--- config.mk ---
export PLATFORM = ihp-sg13g2
export DESIGN_NAME = axi_lite_slave_regs_flat
export DESIGN_NICKNAME = d
export VERILOG_FILES = /design/src/rtl/axi_lite_pkg.sv /design/src/rtl/axi_lite_if.sv /design/src/rtl/axi_regbank.sv /design/src/rtl/axi_lite_slave_regs.sv /design/src/flat_wrapper.sv
export SDC_FILE = /design/constraint.sdc
export NUM_CORES = 1
export LEC_CHECK = 0
export CAP_MARGIN = 15
export CORE_MARGIN = 20
export CORE_UTILIZATION = 45
export DETAILED_ROUTE_END_ITERATION = 6
export DONT_BUFFER_PORTS = 1
export GPL_TIMING_DRIVEN = 0
export PLACE_DENSITY = 0.71
export SYNTH_ARGS = -nofsm -noshare
export SYNTH_HDL_FRONTEND = slang
export SYNTH_SLANG_ARGS = --single-unit
export TNS_END_PERCENT = 1
--- constraint.sdc ---
create_clock -name clk -period 1.4 [get_ports clk]
set_clock_uncertainty 0.2 [all_clocks]
set_input_delay 0.21 -clock clk [delete_from_list [all_inputs] [get_ports clk]]
set_output_delay 0.21 -clock clk [all_outputs]
set_load 0.1 [all_outputs]
--- src/rtl/axi_lite_pkg.sv ---
`default_nettype none
// +----------------------------------------------------------------------+
// | axi_lite_pkg : shared AXI-lite constants and read-FSM state type     |
// | Revision     : 1.0                                                   |
// +----------------------------------------------------------------------+
package axi_lite_pkg;

    localparam int AXI_DATA_W   = 32;
    localparam int AXI_ADDR_LSB = 2;

    localparam logic [AXI_DATA_W-1:0] OOR_READ_VALUE = 32'h0;

    typedef enum logic [0:0] {
        R_IDLE = 1'b0,
        R_DATA = 1'b1
    } rd_state_t;

endpackage
`default_nettype wire

--- src/rtl/axi_lite_if.sv ---
`default_nettype none
// +----------------------------------------------------------------------+
// | axi_lite_if : AXI-lite AW/W/AR/R channels (no write response)        |
// | Revision    : 1.0                                                    |
// +----------------------------------------------------------------------+
interface axi_lite_if #(
    parameter int ADDR_W = 32,
    parameter int DATA_W = 32
);
    logic [ADDR_W-1:0] write_addr;
    logic              write_addr_valid;
    logic              write_addr_ready;
    logic [DATA_W-1:0] write_data;
    logic              write_data_valid;
    logic              write_data_ready;
    logic [ADDR_W-1:0] read_addr;
    logic              read_addr_valid;
    logic              read_addr_ready;
    logic [DATA_W-1:0] read_data;
    logic              read_data_valid;
    logic              read_data_ready;

    modport master (
        output write_addr, write_addr_valid, input  write_addr_ready,
        output write_data, write_data_valid, input  write_data_ready,
        output read_addr,  read_addr_valid,  input  read_addr_ready,
        input  read_data,  read_data_valid,  output read_data_ready
    );

    modport slave (
        input  write_addr, write_addr_valid, output write_addr_ready,
        input  write_data, write_data_valid, output write_data_ready,
        input  read_addr,  read_addr_valid,  output read_addr_ready,
        output read_data,  read_data_valid,  input  read_data_ready
    );
endinterface
`default_nettype wire

--- src/rtl/axi_regbank.sv ---
`default_nettype none
// +----------------------------------------------------------------------+
// | axi_regbank : register storage, one write port, one async read port  |
// | Revision    : 1.0                                                    |
// +----------------------------------------------------------------------+
module axi_regbank
    import axi_lite_pkg::*;
#(
    parameter int NUM_REGS = 16,
    parameter int IDX_W    = 4
) (
    input  wire logic                           clk,
    input  wire logic                           rstn,
    input  wire logic                           i_wr_en,
    input  wire logic [IDX_W-1:0]               i_wr_idx,
    input  wire logic [AXI_DATA_W-1:0]          i_wr_data,
    input  wire logic [IDX_W-1:0]               i_rd_idx,
    output logic      [AXI_DATA_W-1:0]          o_rd_data,
    output logic      [NUM_REGS*AXI_DATA_W-1:0] o_regs
);

    logic [AXI_DATA_W-1:0] r_mem [NUM_REGS];

    always_ff @(posedge clk or negedge rstn) begin
        if (!rstn) begin
            for (int i = 0; i < NUM_REGS; i++) begin
                r_mem[i] <= '0;
            end
        end else if (i_wr_en) begin
            r_mem[i_wr_idx] <= i_wr_data;
        end
    end

    // Read sees the pre-edge contents, so a same-edge write returns the old value.
    assign o_rd_data = r_mem[i_rd_idx];

    generate
        for (genvar gi = 0; gi < NUM_REGS; gi++) begin : g_flat
            assign o_regs[gi*AXI_DATA_W +: AXI_DATA_W] = r_mem[gi];
        end
    endgenerate

endmodule
`default_nettype wire

--- src/rtl/axi_lite_slave_regs.sv ---
`default_nettype none
// +----------------------------------------------------------------------+
// | axi_lite_slave_regs : AXI-lite slave exporting a 32-bit register bank|
// | Revision            : 1.0                                            |
// +----------------------------------------------------------------------+
module axi_lite_slave_regs
    import axi_lite_pkg::*;
#(
    parameter int NUM_REGS = 16,
    parameter int ADDR_W   = 32,
    parameter int DATA_W   = 32
) (
    input  wire logic                       clk,
    input  wire logic                       rstn,
    axi_lite_if.slave                       bus,
    output logic [NUM_REGS*DATA_W-1:0]      regs_o
);

    localparam int c_idx_w = $clog2(NUM_REGS);
    localparam int c_idx_hi = AXI_ADDR_LSB + c_idx_w;

    logic              r_rst_done;
    logic              r_aw_held;
    logic              r_w_held;
    logic [ADDR_W-1:0] r_aw_addr;
    logic [DATA_W-1:0] r_w_data;
    rd_state_t         r_rd_state;
    logic [DATA_W-1:0] r_read_data;
    logic              r_read_data_valid;

    logic              w_aw_hs;
    logic              w_w_hs;
    logic              w_ar_hs;
    logic              w_commit;
    logic              w_wr_in_range;
    logic              w_rd_in_range;
    logic [DATA_W-1:0] w_rd_word;
    logic              w_unused;

    // Readies depend on flops only; rst_done holds them low for one cycle after reset.
    assign bus.write_addr_ready = r_rst_done & ~r_aw_held;
    assign bus.write_data_ready = r_rst_done & ~r_w_held;
    assign bus.read_addr_ready  = r_rst_done & (r_rd_state == R_IDLE);
    assign bus.read_data        = r_read_data;
    assign bus.read_data_valid  = r_read_data_valid;

    assign w_aw_hs  = bus.write_addr_valid & bus.write_addr_ready;
    assign w_w_hs   = bus.write_data_valid & bus.write_data_ready;
    assign w_ar_hs  = bus.read_addr_valid  & bus.read_addr_ready;
    assign w_commit = r_aw_held & r_w_held;

    assign w_wr_in_range = (r_aw_addr[ADDR_W-1:c_idx_hi] == '0);
    assign w_rd_in_range = (bus.read_addr[ADDR_W-1:c_idx_hi] == '0);

    assign w_unused = ^{r_aw_addr[AXI_ADDR_LSB-1:0], bus.read_addr[AXI_ADDR_LSB-1:0]};

    always_ff @(posedge clk or negedge rstn) begin
        if (!rstn) begin
            r_rst_done <= 1'b0;
        end else begin
            r_rst_done <= 1'b1;
        end
    end

    always_ff @(posedge clk or negedge rstn) begin
        if (!rstn) begin
            r_aw_held <= 1'b0;
            r_w_held  <= 1'b0;
            r_aw_addr <= '0;
            r_w_data  <= '0;
        end else begin
            if (w_aw_hs) begin
                r_aw_held <= 1'b1;
                r_aw_addr <= bus.write_addr;
            end
            if (w_w_hs) begin
                r_w_held <= 1'b1;
                r_w_data <= bus.write_data;
            end
            if (w_commit) begin
                r_aw_held <= 1'b0;
                r_w_held  <= 1'b0;
            end
        end
    end

    always_ff @(posedge clk or negedge rstn) begin
        if (!rstn) begin
            r_rd_state        <= R_IDLE;
            r_read_data       <= '0;
            r_read_data_valid <= 1'b0;
        end else begin
            case (r_rd_state)
                R_IDLE: begin
                    if (w_ar_hs) begin
                        r_read_data       <= w_rd_in_range ? w_rd_word : OOR_READ_VALUE;
                        r_read_data_valid <= 1'b1;
                        r_rd_state        <= R_DATA;
                    end
                end
                R_DATA: begin
                    if (bus.read_data_ready) begin
                        r_read_data_valid <= 1'b0;
                        r_rd_state        <= R_IDLE;
                    end
                end
                default: begin
                    r_read_data_valid <= 1'b0;
                    r_rd_state        <= R_IDLE;
                end
            endcase
        end
    end

    axi_regbank #(
        .NUM_REGS (NUM_REGS),
        .IDX_W    (c_idx_w)
    ) u_regbank (
        .clk       (clk),
        .rstn      (rstn),
        .i_wr_en   (w_commit & w_wr_in_range),
        .i_wr_idx  (r_aw_addr[AXI_ADDR_LSB +: c_idx_w]),
        .i_wr_data (r_w_data),
        .i_rd_idx  (bus.read_addr[AXI_ADDR_LSB +: c_idx_w]),
        .o_rd_data (w_rd_word),
        .o_regs    (regs_o)
    );

endmodule
`default_nettype wire

--- src/flat_wrapper.sv ---
// flat-port wrapper written by rule: the top's interface ports become plain ports
module axi_lite_slave_regs_flat import axi_lite_pkg::*;
#(
    parameter int NUM_REGS = 16,
    parameter int ADDR_W   = 32,
    parameter int DATA_W   = 32
)
  (clk, rstn, regs_o, bus_write_addr, bus_write_addr_valid, bus_write_addr_ready, bus_write_data, bus_write_data_valid, bus_write_data_ready, bus_read_addr, bus_read_addr_valid, bus_read_addr_ready, bus_read_data, bus_read_data_valid, bus_read_data_ready);
  axi_lite_if #(.ADDR_W(ADDR_W), .DATA_W(DATA_W)) bus_i ();
  input  wire logic clk;
  input  wire logic rstn;
  output logic [NUM_REGS*DATA_W-1:0] regs_o;
  input wire logic [$bits(bus_i.write_addr)-1:0] bus_write_addr;
  input wire logic [$bits(bus_i.write_addr_valid)-1:0] bus_write_addr_valid;
  output wire logic [$bits(bus_i.write_addr_ready)-1:0] bus_write_addr_ready;
  input wire logic [$bits(bus_i.write_data)-1:0] bus_write_data;
  input wire logic [$bits(bus_i.write_data_valid)-1:0] bus_write_data_valid;
  output wire logic [$bits(bus_i.write_data_ready)-1:0] bus_write_data_ready;
  input wire logic [$bits(bus_i.read_addr)-1:0] bus_read_addr;
  input wire logic [$bits(bus_i.read_addr_valid)-1:0] bus_read_addr_valid;
  output wire logic [$bits(bus_i.read_addr_ready)-1:0] bus_read_addr_ready;
  output wire logic [$bits(bus_i.read_data)-1:0] bus_read_data;
  output wire logic [$bits(bus_i.read_data_valid)-1:0] bus_read_data_valid;
  input wire logic [$bits(bus_i.read_data_ready)-1:0] bus_read_data_ready;
  assign bus_i.write_addr = bus_write_addr;
  assign bus_i.write_addr_valid = bus_write_addr_valid;
  assign bus_write_addr_ready = bus_i.write_addr_ready;
  assign bus_i.write_data = bus_write_data;
  assign bus_i.write_data_valid = bus_write_data_valid;
  assign bus_write_data_ready = bus_i.write_data_ready;
  assign bus_i.read_addr = bus_read_addr;
  assign bus_i.read_addr_valid = bus_read_addr_valid;
  assign bus_read_addr_ready = bus_i.read_addr_ready;
  assign bus_read_data = bus_i.read_data;
  assign bus_read_data_valid = bus_i.read_data_valid;
  assign bus_i.read_data_ready = bus_read_data_ready;
  axi_lite_slave_regs #(.NUM_REGS(NUM_REGS), .ADDR_W(ADDR_W), .DATA_W(DATA_W)) u_core (.clk(clk), .rstn(rstn), .bus(bus_i), .regs_o(regs_o));
endmodule
==> out/metrics.cfg, run 1 <==
[sta]
min_period_over_period = 1.48
tns_ns = -289.79
worstMarginPinSlew_ns = 0.897
hold_ws_ns = -0.172
rsz0062_at_grt = yes
clock.fmax_mhz = 484
setup_slack_ns = -0.666
setup_viol = 601
drv_fanout = 2
relSlewSlack = 0.642
finalHoldViolations = 89
min_period_ns = 2.07
maxSlewViolCount = 0

[route]
vias_per_cell = 8.34
drtIter0Drc = 1269
route.antenna.remaining_nets = 0
drc_errors = 0
firstDrtPassIters = 5
routed_wl_um = 152000
vias = 17900
wl_per_cell_um = 70.9

[run_status]
status = complete, but fails checks
violations = hold timing, fanout limit, setup timing

[floorplan]
io_pins = 650
core_um2 = 112000
die_width_um = 376
initial_core_util = 0.456
chipHeight_um = 376
taps = 0
rows = 88
dieArea_um2 = 142000

[clock_tree]
cts-root-buf = buf_16
path_clk_slew_ns = 0.03
clock_latency_ns = 0.36
cts_sinks = 611
cts_tree = done
cts_inserted_buffers = 94
cts_max_level = 4
clk_path_buf_depth = 3

[global_route]
track_usage = 0.132
grt_pass1_wl_um = 197000
grt_antenna_before_repair = 1
gr-total-overflow = 0
grt_max_degree = 612
grt_pass1_vias = 17300

[synthesis]
synth_seq_cells = 611
ys_warn_count = 1
synthesis.nets = 1842
syn_area_um2 = 50900
synth_area_leaders = dfrbpq_1 59%, mux2_1 20%, mux4_1 9.7%
avgSynthCellArea_um2 = 29.3
netlist_instances = 1740
synth_seq_area_share = 0.588
synth_cell_type_count = 22
yosys.area.top_type_share = 0.588
synth_area_leader_cell = dfrbpq_1

[hold_path]
hold_class = input port to async pin

[final_layout]
fill_cells = 5104
final_cell_mix = 574 x mux2_1, 412 x dfrbpq_1, 199 x dfrbpq_2
syn2layout_area_growth_pct = 21.9
final_common_cell = mux2_1
fin_cells = 2140
n_antenna_cell = 0
finalNetCount = 2240
layout-drive-gt1-share = 0.251

[placement]
portBuffers = 0
post-place-ws_ns = -1.27
dp_hpwl_um = 115000
gp_congestion = 0.627
numPlacedInstances = 1873

[setup_path]
required_ns = 1.43
regToRegStartpoint = u_core.r_aw_addr[25]
cp_max_fo = 8
critPathKind = flip-flop to flip-flop
cp-start-kind = flip-flop
worst_ep_arrival_time_ns = 2.10
critPathLaunch = u_core.r_aw_addr[25]
crit_path_end_kind = flip-flop

[power_and_ir_drop]
vdd.ir_drop.worst_mv = 21.9
power_density_nw_per_um2 = 727
leakagePower_nw = 3770

[flow_run]
max-cap-violations = 0

[worst paths after layout]
| path | slack (ns) | depth (start not counted) | to |
|---|---|---|---|
| max | -0.67 | 11 | u_core.u_regbank.o_regs[501] |
| min | -0.17 | 0 | u_core.u_regbank.o_regs[158] |
| max reg2reg | -0.67 | 11 | u_core.u_regbank.o_regs[501] |
| min reg2reg | 0.12 | 1 | u_core.r_aw_addr[12] |
| max in group asynchronous | 0.12 | 1 | u_core.u_regbank.o_regs[242] |
| min in group clk | 0.05 | 5 | u_core.bus.read_data[0] |
[final cells by class]
cell class                      instances  area, um^2  area share
Sequential cell                       611       30300       0.488
Multi-Input combinational cell        923       17700       0.285
Timing Repair Buffer                  302        5780      0.0932
Clock buffer                           98        4450      0.0716
Buffer                                200        3800      0.0612
Inverter                                5        27.2    0.000439
Tie cell                                1        7.26    0.000117
[layer usage]
layer / track usage / vias to the layer above / wire, um
Metal3: 0.220 / 682 / 69200
Metal1: - / 7854 / -
Metal4: 0.00748 / 28 / 7230
Metal2: 0.312 / 9291 / 75100
Metal5: 0 / - / 312
[registers in the layout, summed over array words and instances (netlist names)]
signal                      count
u_core.bus.read_data           32
u_core.r_w_held                 1
u_core.r_w_data                32
u_core.u_regbank.o_regs       512
u_core.r_rst_done               1
u_core.bus.read_data_valid      1
u_core.r_aw_held                1
u_core.r_rd_state               1
u_core.r_aw_addr               30
[cell families (layout without fill, tap and decap cells)]
| logic type | after synthesis | count (layout) | share of synthesized area |
|---|---|---|---|
| muxes | 703 | 703 | 0.301 |
| DFF | 611 | 611 | 0.588 |
| buffers and inverters | 205 | 605 | 0.0650 |
| and+or+nand+nor | 122 | 122 | 0.0262 |
| AOI/OAI and AO/OA | 98 | 98 | 0.0196 |
| other | 1 | 1 | 0.000143 |
[Yosys cell counts, drive strengths merged]
cell    count
nand2      39
nand2b      4
mux2      574
inv         5
and2       34
a22oi      62
dfrbpq    611
or2         2
or4         2
buf       200
mux4      129
nor2b       7
tiehi       1
nor2        4
nor4       27
nand4       3
o21ai      36
[worst max-delay path: stages (launching register included)]
cell and delay, ns:
dfrbpq_2 0.19, nor4_2 0.16, nand4_1 0.30, buf_4 0.18, buf_1 0.09, buf_1 0.08, nor4_2 0.17, buf_8 0.13
buf_2 0.10, buf_8 0.09, buf_16 0.09, mux2_1 0.16
[where the power goes]
group	internal (mW)	total (mW)	switching [mW]
clock network	10.2	15.5	5.29
registers	24.9	25.2	0.307
logic	1.76	4.40	2.64
[repair_timing]
action	in CTS	in global routing
setup buffers	23	23
pin swaps	19	9
resized for setup	286	236
hold buffers	76	46
hold endpoints to repair	70	150
endpoints found under the setup margin	936	1306
[through the flow]
stage                     area (um^2)  utilization  power [mW]  hold slack (ns)
after global routing            62000        0.555        46.2           -0.202
after global placement          51100        0.457        28.7           0.0882
final                           62000        0.555        45.1           -0.172
after CTS                       60300        0.540        44.7         0.000643
after detailed placement        52000        0.465        29.2           0.0903
after floorplan                 51100            -        27.8           0.0838
No activity file was read; power rests on OpenSTA's default activity.
==> run 2, diff against run 1 <==
Settings changed: CORE_ASPECT_RATIO from default to 1.2.
==> run 2 against run 1 <==
Effect of this change: the flow still finishes with violations (hold timing, fanout limit, setup timing); worst hold slack improved by 0.063 ns; combinational power fell by 6.1%; global-route usage rose by 0.14 points; highest routed layer unchanged.
==> out/metrics.cfg, run 2 (synthesis gave the netlist of run 1 again) <==
[floorplan]
taps = 0  ; unchanged
core_um2 = 111000  ; was 112,000 um^2
initial_core_util = 0.457  ; was 0.456
io_pins = 650  ; unchanged
chipHeight_um = 408  ; was 376 um
rows = 96  ; was 88
dieArea_um2 = 142000  ; about the same
die_width_um = 347  ; was 376 um

[final_layout]
design_area_um2 = 61300  ; was 62,000 um^2
n_antenna_cell = 0  ; unchanged
final_cell_mix = 574 x mux2_1, 308 x dfrbpq_1, 303 x dfrbpq_2  ; was 574 x mux2_1, 412 x dfrbpq_1, 199 x dfrbpq_2
finalNetCount = 2180  ; was 2,240
syn2layout_area_growth_pct = 20.5  ; was 21.9%
final_common_cell = mux2_1  ; unchanged
fill_cells = 5123  ; was 5,104
layout-drive-gt1-share = 0.305  ; was 0.251
largest_register_ffs = 512  ; unchanged

[global_route]
grt_pass1_wl_um = 198000  ; was 197,000 um
grt_antenna_before_repair = 2  ; was 1
grt_pass1_vias = 17100  ; was 17,300
grt_max_degree = 612  ; unchanged
track_usage = 0.134  ; was 0.132
gr-total-overflow = 0  ; unchanged

[sta]
hold_ws_ns = -0.109  ; was -0.172 ns
min_period_over_period = 1.39  ; was 1.48
maxSlewViolCount = 0  ; unchanged
relSlewSlack = 0.0547  ; was 0.642
finalHoldViolations = 6  ; was 89
clock.fmax_mhz = 515  ; was 484 MHz
setup_slack_ns = -0.543  ; was -0.666 ns
worstMarginPinSlew_ns = 2.37  ; was 0.897 ns
drv_fanout = 1  ; was 2
rsz0062_at_grt = yes  ; unchanged
setup_viol = 870  ; was 601
min_period_ns = 1.94  ; was 2.07 ns

[run_status]
violations = hold timing, fanout limit, setup timing  ; unchanged
status = complete, but fails checks  ; unchanged

[power_and_ir_drop]
power_density_nw_per_um2 = 733  ; was 727 nW/um^2
switching_share = 0.181  ; was 0.183
p_comb_frac = 0.092  ; was 0.098
clockPowerShare = 0.346  ; was 0.343
vdd.ir_drop.worst_mv = 10.1  ; was 21.9 mV
intPower_mw = 36.8  ; about the same
p_switching_mw = 8.13  ; was 8.24 mW
leakagePower_nw = 3780  ; was 3770 nW
power_frac_seq = 0.562  ; was 0.560

[setup_path]
cp_max_fo = 5  ; was 8
critPathMostFrequentCell = buf_8
slowest_delay_ns = 0.42  ; was 0.30 ns
required_ns = 1.42  ; was 1.43 ns
crit_path_end_kind = flip-flop  ; unchanged
worst_ep_arrival_time_ns = 1.97  ; was 2.10 ns
crit_family = simple AND/OR/NAND/NOR gates  ; was buffers and inverters
critPathKind = flip-flop to flip-flop  ; unchanged
cp-start-kind = flip-flop  ; unchanged
slowest_stage = nor2b_2  ; was nand4_1
critPathBufInv = 5  ; was 7
crit_chain = nor2b_2, nand2_2, buf_8, or4_1, buf_8, buf_16, buf_16, buf_8, o21ai_1  ; was nor4_2, nand4_1, buf_4, buf_1, buf_1, nor4_2, buf_8, buf_2, buf_8, buf_16, mux2_1

[route]
route.antenna.remaining_nets = 0  ; unchanged
vias_per_cell = 8.14  ; was 8.34
wl_per_cell_um = 72.5  ; was 70.9 um
drtIter0Drc = 1197  ; was 1,269
routed_wl_um = 151000  ; was 152,000 um
firstDrtPassIters = 5  ; unchanged
drc_errors = 0  ; unchanged
vias = 16900  ; was 17,900

[hold_path]
hold_class = input port to async pin  ; unchanged

[clock_tree]
cts_max_level = 4  ; unchanged
cts_tree = done  ; unchanged
cts_sinks = 611  ; unchanged
clock_latency_ns = 0.36  ; about the same
path_clk_slew_ns = 0.03  ; about the same
clk_path_buf_depth = 3  ; unchanged
cts_inserted_buffers = 94  ; unchanged
cts-root-buf = buf_16  ; unchanged

[placement]
dp_hpwl_um = 115000  ; about the same
gp_congestion = 0.645  ; was 0.627
place_area_um2 = 52000  ; unchanged
portBuffers = 0  ; unchanged

[flow_run]
max-cap-violations = 0  ; unchanged

## run 2: cell types whose count changed in the layout (fill, tap and decap cells not counted)
cell and delta:
buf_1 -9, buf_2 -4, buf_4 +1, buf_8 -3, dfrbpq_1 -104, dfrbpq_2 +104
dlygate4sd3_1 -45
## run 2: area by class of cell
type,count,area (um^2),area share
plain buffers,200,3820,0.0623
repair buffers,242,4870,0.0794
clock buffers,98,4450,0.0725
tie cells,1,7.26,0.000118
multi-input cells,923,17700,0.288
flip-flops and latches,611,30500,0.497
inverters,5,27.2,0.000444
## run 2: layer usage
metal   global-route usage  routed length [um]
Metal2               0.295               70900
Metal3               0.243               76400
Metal4             0.00188                3260
Metal5            0.000119                 316
## run 2: metrics by stage
step	worst slack (ns)	power [mW]	TNS [ns]	util	cells
detailed placement	-1.32	29.2	-581.20	0.467	1873
global route	-0.607	45.9	-284.21	0.551	2080
global placement	-0.730	28.7	-380.28	0.459	1740
floorplan	-0.128	27.8	-35.08	-	1740
finish	-0.543	45.0	-290.29	0.551	2080
CTS	-0.552	44.7	-229.31	0.540	2057
## run 2: power by group through the flow
stage	Clock (mW)	Sequential [mW]	Combinational (mW)
CTS	15.5	25.2	4.00
floorplan	0	25.3	2.55
global route	16.1	25.3	4.45
detailed placement	0	25.4	3.78
finish	15.6	25.3	4.13
global placement	0	25.4	3.36
## run 2: timing repair
| item | in CTS | in global routing |
|---|---|---|
| hold buffers | 65 | 12 |
| pin swaps | 25 | 10 |
| hold endpoints to repair | 64 | 14 |
| gates cloned | 0 | 0 |
| setup buffers | 21 | 11 |
| resized for setup | 295 | 322 |
| setup endpoints to repair | 724 | 1111 |
## run 2: worst register-to-register path, delay by kind of cell, from the launching register on
family                 cells  stage delay [ns]
buffers and inverters      5             0.50
and+or+nand+nor            3             0.85
DFF                        1             0.21
AOI/OAI and AO/OA          1             0.08
## run 2: final timing paths
check / slack, ns / endpoint / depth (start not counted) / from
worst max-delay path: -0.54 / u_core.bus.read_data[28] / 9 / u_core.r_rst_done
worst min-delay path: -0.11 / u_core.r_aw_addr[10] / 0 / rstn
worst max register to register: -0.54 / u_core.bus.read_data[28] / 9 / u_core.r_rst_done
worst min register to register: 0.11 / u_core.r_aw_held / 1 / u_core.r_w_held
max in group asynchronous: -0.41 / u_core.u_regbank.o_regs[115] / 0 / rstn
min in group clk: 0.11 / u_core.bus.read_data[2] / 6 / bus_read_addr[22]
==> run 3, diff against run 2 <==
Settings changed: HOLD_SLACK_MARGIN from default to 0.03, PLACE_DENSITY 0.71 to 0.68.
Clock period 1.4 ns to 1.9 ns, I/O delays scaled along.
==> run 3 against run 2 <==
Effect of this change: the flow finishes with violations (hold timing, fanout limit); count of clock-buffer cells in the layout unchanged; critical path depth rose by 2; routed wire length shrank 1.6%; worst hold slack improved by 0.0052 ns; combinational power is 27% lower; sequential share of layout area increased by 0.89 points; die area did not move; sequential power is 27% lower; power is 27% lower; critical path type is now input port to flip-flop; critical endpoint is now u_core.bus.read_data[16]; largest cell class unchanged; largest power group unchanged.
==> out/metrics.cfg, run 3 (synthesis gave the netlist of run 1 again) <==
[clock_tree]
cts_max_level = 4  ; unchanged
cts_inserted_buffers = 94  ; unchanged
cts_tree = done  ; unchanged
clock_latency_ns = 0.34  ; was 0.36 ns
post-cts-setup-buffers = 0  ; was 21
cts-root-buf = buf_16  ; unchanged
clk_path_buf_depth = 3  ; unchanged
cts_sinks = 611  ; unchanged
path_clk_slew_ns = 0.02  ; was 0.03 ns

[placement]
portBuffers = 0  ; unchanged
post-place-ws_ns = -0.801  ; was -1.32 ns
gp_congestion = 0.635  ; was 0.645
dp_hpwl_um = 116000  ; was 115,000 um

[floorplan]
initial_core_util = 0.457  ; unchanged
taps = 0  ; unchanged
rows = 96  ; unchanged
io_pins = 650  ; unchanged
die_width_um = 347  ; unchanged
core_um2 = 111000  ; unchanged
chipHeight_um = 408  ; unchanged
dieArea_um2 = 142000  ; unchanged

[setup_path]
slowest_delay_ns = 0.27  ; was 0.42 ns
slowest_stage = buf_1  ; was nor2b_2
required_ns = 1.91  ; was 1.42 ns
crit_family = buffers and inverters  ; was simple AND/OR/NAND/NOR gates
critPathMostFrequentCell = buf_2  ; was buf_8
crit_path_end_kind = flip-flop  ; unchanged
critPathKind = input port to flip-flop  ; was flip-flop to flip-flop
crit_chain = buf_2, buf_2, buf_1, and2_1, buf_2, buf_2, buf_2, buf_1, a22oi_1, and2_1, o21ai_1  ; was nor2b_2, nand2_2, buf_8, or4_1, buf_8, buf_16, buf_16, buf_8, o21ai_1
cp_max_fo = 8  ; was 5
worst_ep_arrival_time_ns = 1.91  ; was 1.97 ns
cp-start-kind = input port  ; was flip-flop
critPathBufInv = 7  ; was 5

[sta]
maxSlewViolCount = 0  ; unchanged
drv_fanout = 4  ; was 1
relSlewSlack = 0.714  ; was 0.0547
hold_ws_ns = -0.104  ; was -0.109 ns
finalHoldViolations = 109  ; was 6
setup_viol = 0  ; was 870
setup_slack_ns = 0.000785  ; was -0.543 ns
rsz0062_at_grt = yes  ; unchanged
min_period_ns = 1.90
clock.fmax_mhz = 527
worstMarginPinSlew_ns = 0.716  ; was 2.37 ns
min_period_over_period = 1.00

[final_layout]
final_util = 0.532  ; was 0.551
largest_register_ffs = 512  ; unchanged
fill_cells = 5343  ; was 5,123
finalNetCount = 2140  ; was 2,180
final_common_cell = dfrbpq_1  ; was mux2_1
n_antenna_cell = 0  ; unchanged
final_cell_mix = 608 x dfrbpq_1, 574 x mux2_1, 162 x buf_16  ; was 574 x mux2_1, 308 x dfrbpq_1, 303 x dfrbpq_2
layout-drive-gt1-share = 0.148  ; was 0.305
syn2layout_area_growth_pct = 16.2  ; was 20.5%

[route]
wl_per_cell_um = 72.7  ; was 72.5 um
routed_wl_um = 148000  ; was 151,000 um
drtIter0Drc = 944  ; was 1,197
vias_per_cell = 8.13  ; was 8.14
firstDrtPassIters = 5  ; unchanged
vias = 16600  ; was 16,900
drc_errors = 0  ; unchanged
route.antenna.remaining_nets = 0  ; unchanged

[global_route]
grt_antenna_before_repair = 1  ; was 2
grt_pass1_wl_um = 196000  ; was 198,000 um
grt_pass1_vias = 16900  ; was 17,100
grt_max_degree = 612  ; unchanged
track_usage = 0.132  ; was 0.134
gr-total-overflow = 0  ; unchanged

[power_and_ir_drop]
switching_share = 0.182  ; was 0.181
power_frac_seq = 0.562  ; about the same
power_mw = 33.0  ; was 45.0 mW
p_comb_frac = 0.091  ; was 0.092
vdd.ir_drop.worst_mv = 12.8  ; was 10.1 mV
power_density_nw_per_um2 = 557  ; was 733 nW/um^2
intPower_mw = 27.0  ; was 36.8 mW
clockPowerShare = 0.346  ; about the same
p_switching_mw = 5.99  ; was 8.13 mW
leakagePower_nw = 3830  ; was 3780 nW

[hold_path]
hold_class = input port to async pin  ; unchanged

[run_status]
status = complete, but fails checks  ; unchanged
violations = hold timing, fanout limit  ; was hold timing, fanout limit, setup timing

[flow_run]
max-cap-violations = 0  ; unchanged

## run 3: cell types whose count changed in the layout (fill, tap and decap cells not counted), moves of 2 or more
cell and change:
dlygate4sd3_1 -10, buf_2 -8, buf_4 +7, buf_1 +2, dfrbpq_1 +300, dfrbpq_2 -300, buf_16 -35, buf_8 +4
## run 3: power groups by stage
stage / Combinational (mW) / Clock, mW / Sequential [mW]
CTS: 2.87 / 11.4 / 18.6
floorplan: 1.87 / 0 / 18.6
global placement: 2.45 / 0 / 18.7
finish: 3.02 / 11.4 / 18.5
detailed placement: 2.76 / 0 / 18.7
global route: 3.28 / 11.8 / 18.6
## run 3: final cells by class
| cell class | count | area (um^2) | share of cell area |
|---|---|---|---|
| plain buffers | 200 | 3420 | 0.0578 |
| clock buffers | 98 | 4450 | 0.0751 |
| inverters | 5 | 27.2 | 0.000460 |
| multi-input cells | 923 | 17700 | 0.299 |
| flip-flops and latches | 611 | 29900 | 0.506 |
| tie cells | 1 | 7.26 | 0.000123 |
| repair buffers | 202 | 3660 | 0.0618 |
## run 3: worst reg2reg max path, stage delays in order, from the launching register on
cell and delay (ns):
dfrbpq_1 0.19, nor2b_2 0.42, nand2_2 0.14, buf_8 0.14, or4_1 0.22, buf_4 0.12
buf_4 0.12, buf_8 0.10, o21ai_1 0.11
## run 3: stage by stage
stage	instances	setup TNS, ns	cell area, um^2
final	2040	0	59200
after global routing	2040	-9.51	59200
after CTS	2036	-0.0619	58400
after detailed placement	1873	-162.43	51900
after global placement	1740	-25.05	50900
after floorplan	1740	0	50900
## run 3: routing by layer
layer / track usage / wire, um / vias up
Metal4: 0.00149 / 2810 / 6
Metal5: 0 / 57 / -
Metal2: 0.289 / 69400 / 8537
Metal1: - / - / 7668
Metal3: 0.242 / 76100 / 368
## run 3: what timing repair did
action / 4_1_cts / 5_1_grt
hold endpoints to repair: 68 / 22
endpoints found under the setup margin: 517 / 655
resized for setup: 177 / 52
hold buffers: 65 / 2
pin swaps: 16 / 4
gates cloned: 0 / 1
## run 3: final timing paths
path,endpoint,from,depth (start not counted),slack (ns)
min in group clk,u_core.r_aw_held,u_core.r_w_held,1,0.11
hold reg to reg,u_core.r_aw_held,u_core.r_w_held,1,0.11
max in group asynchronous,u_core.u_regbank.o_regs[8],rstn,1,0.66
hold / removal,u_core.u_regbank.o_regs[295],rstn,0,-0.10
setup / recovery,u_core.bus.read_data[16],bus_read_addr[2],11,0.0008
setup reg to reg,u_core.bus.read_data[9],u_core.r_rst_done,8,0.02
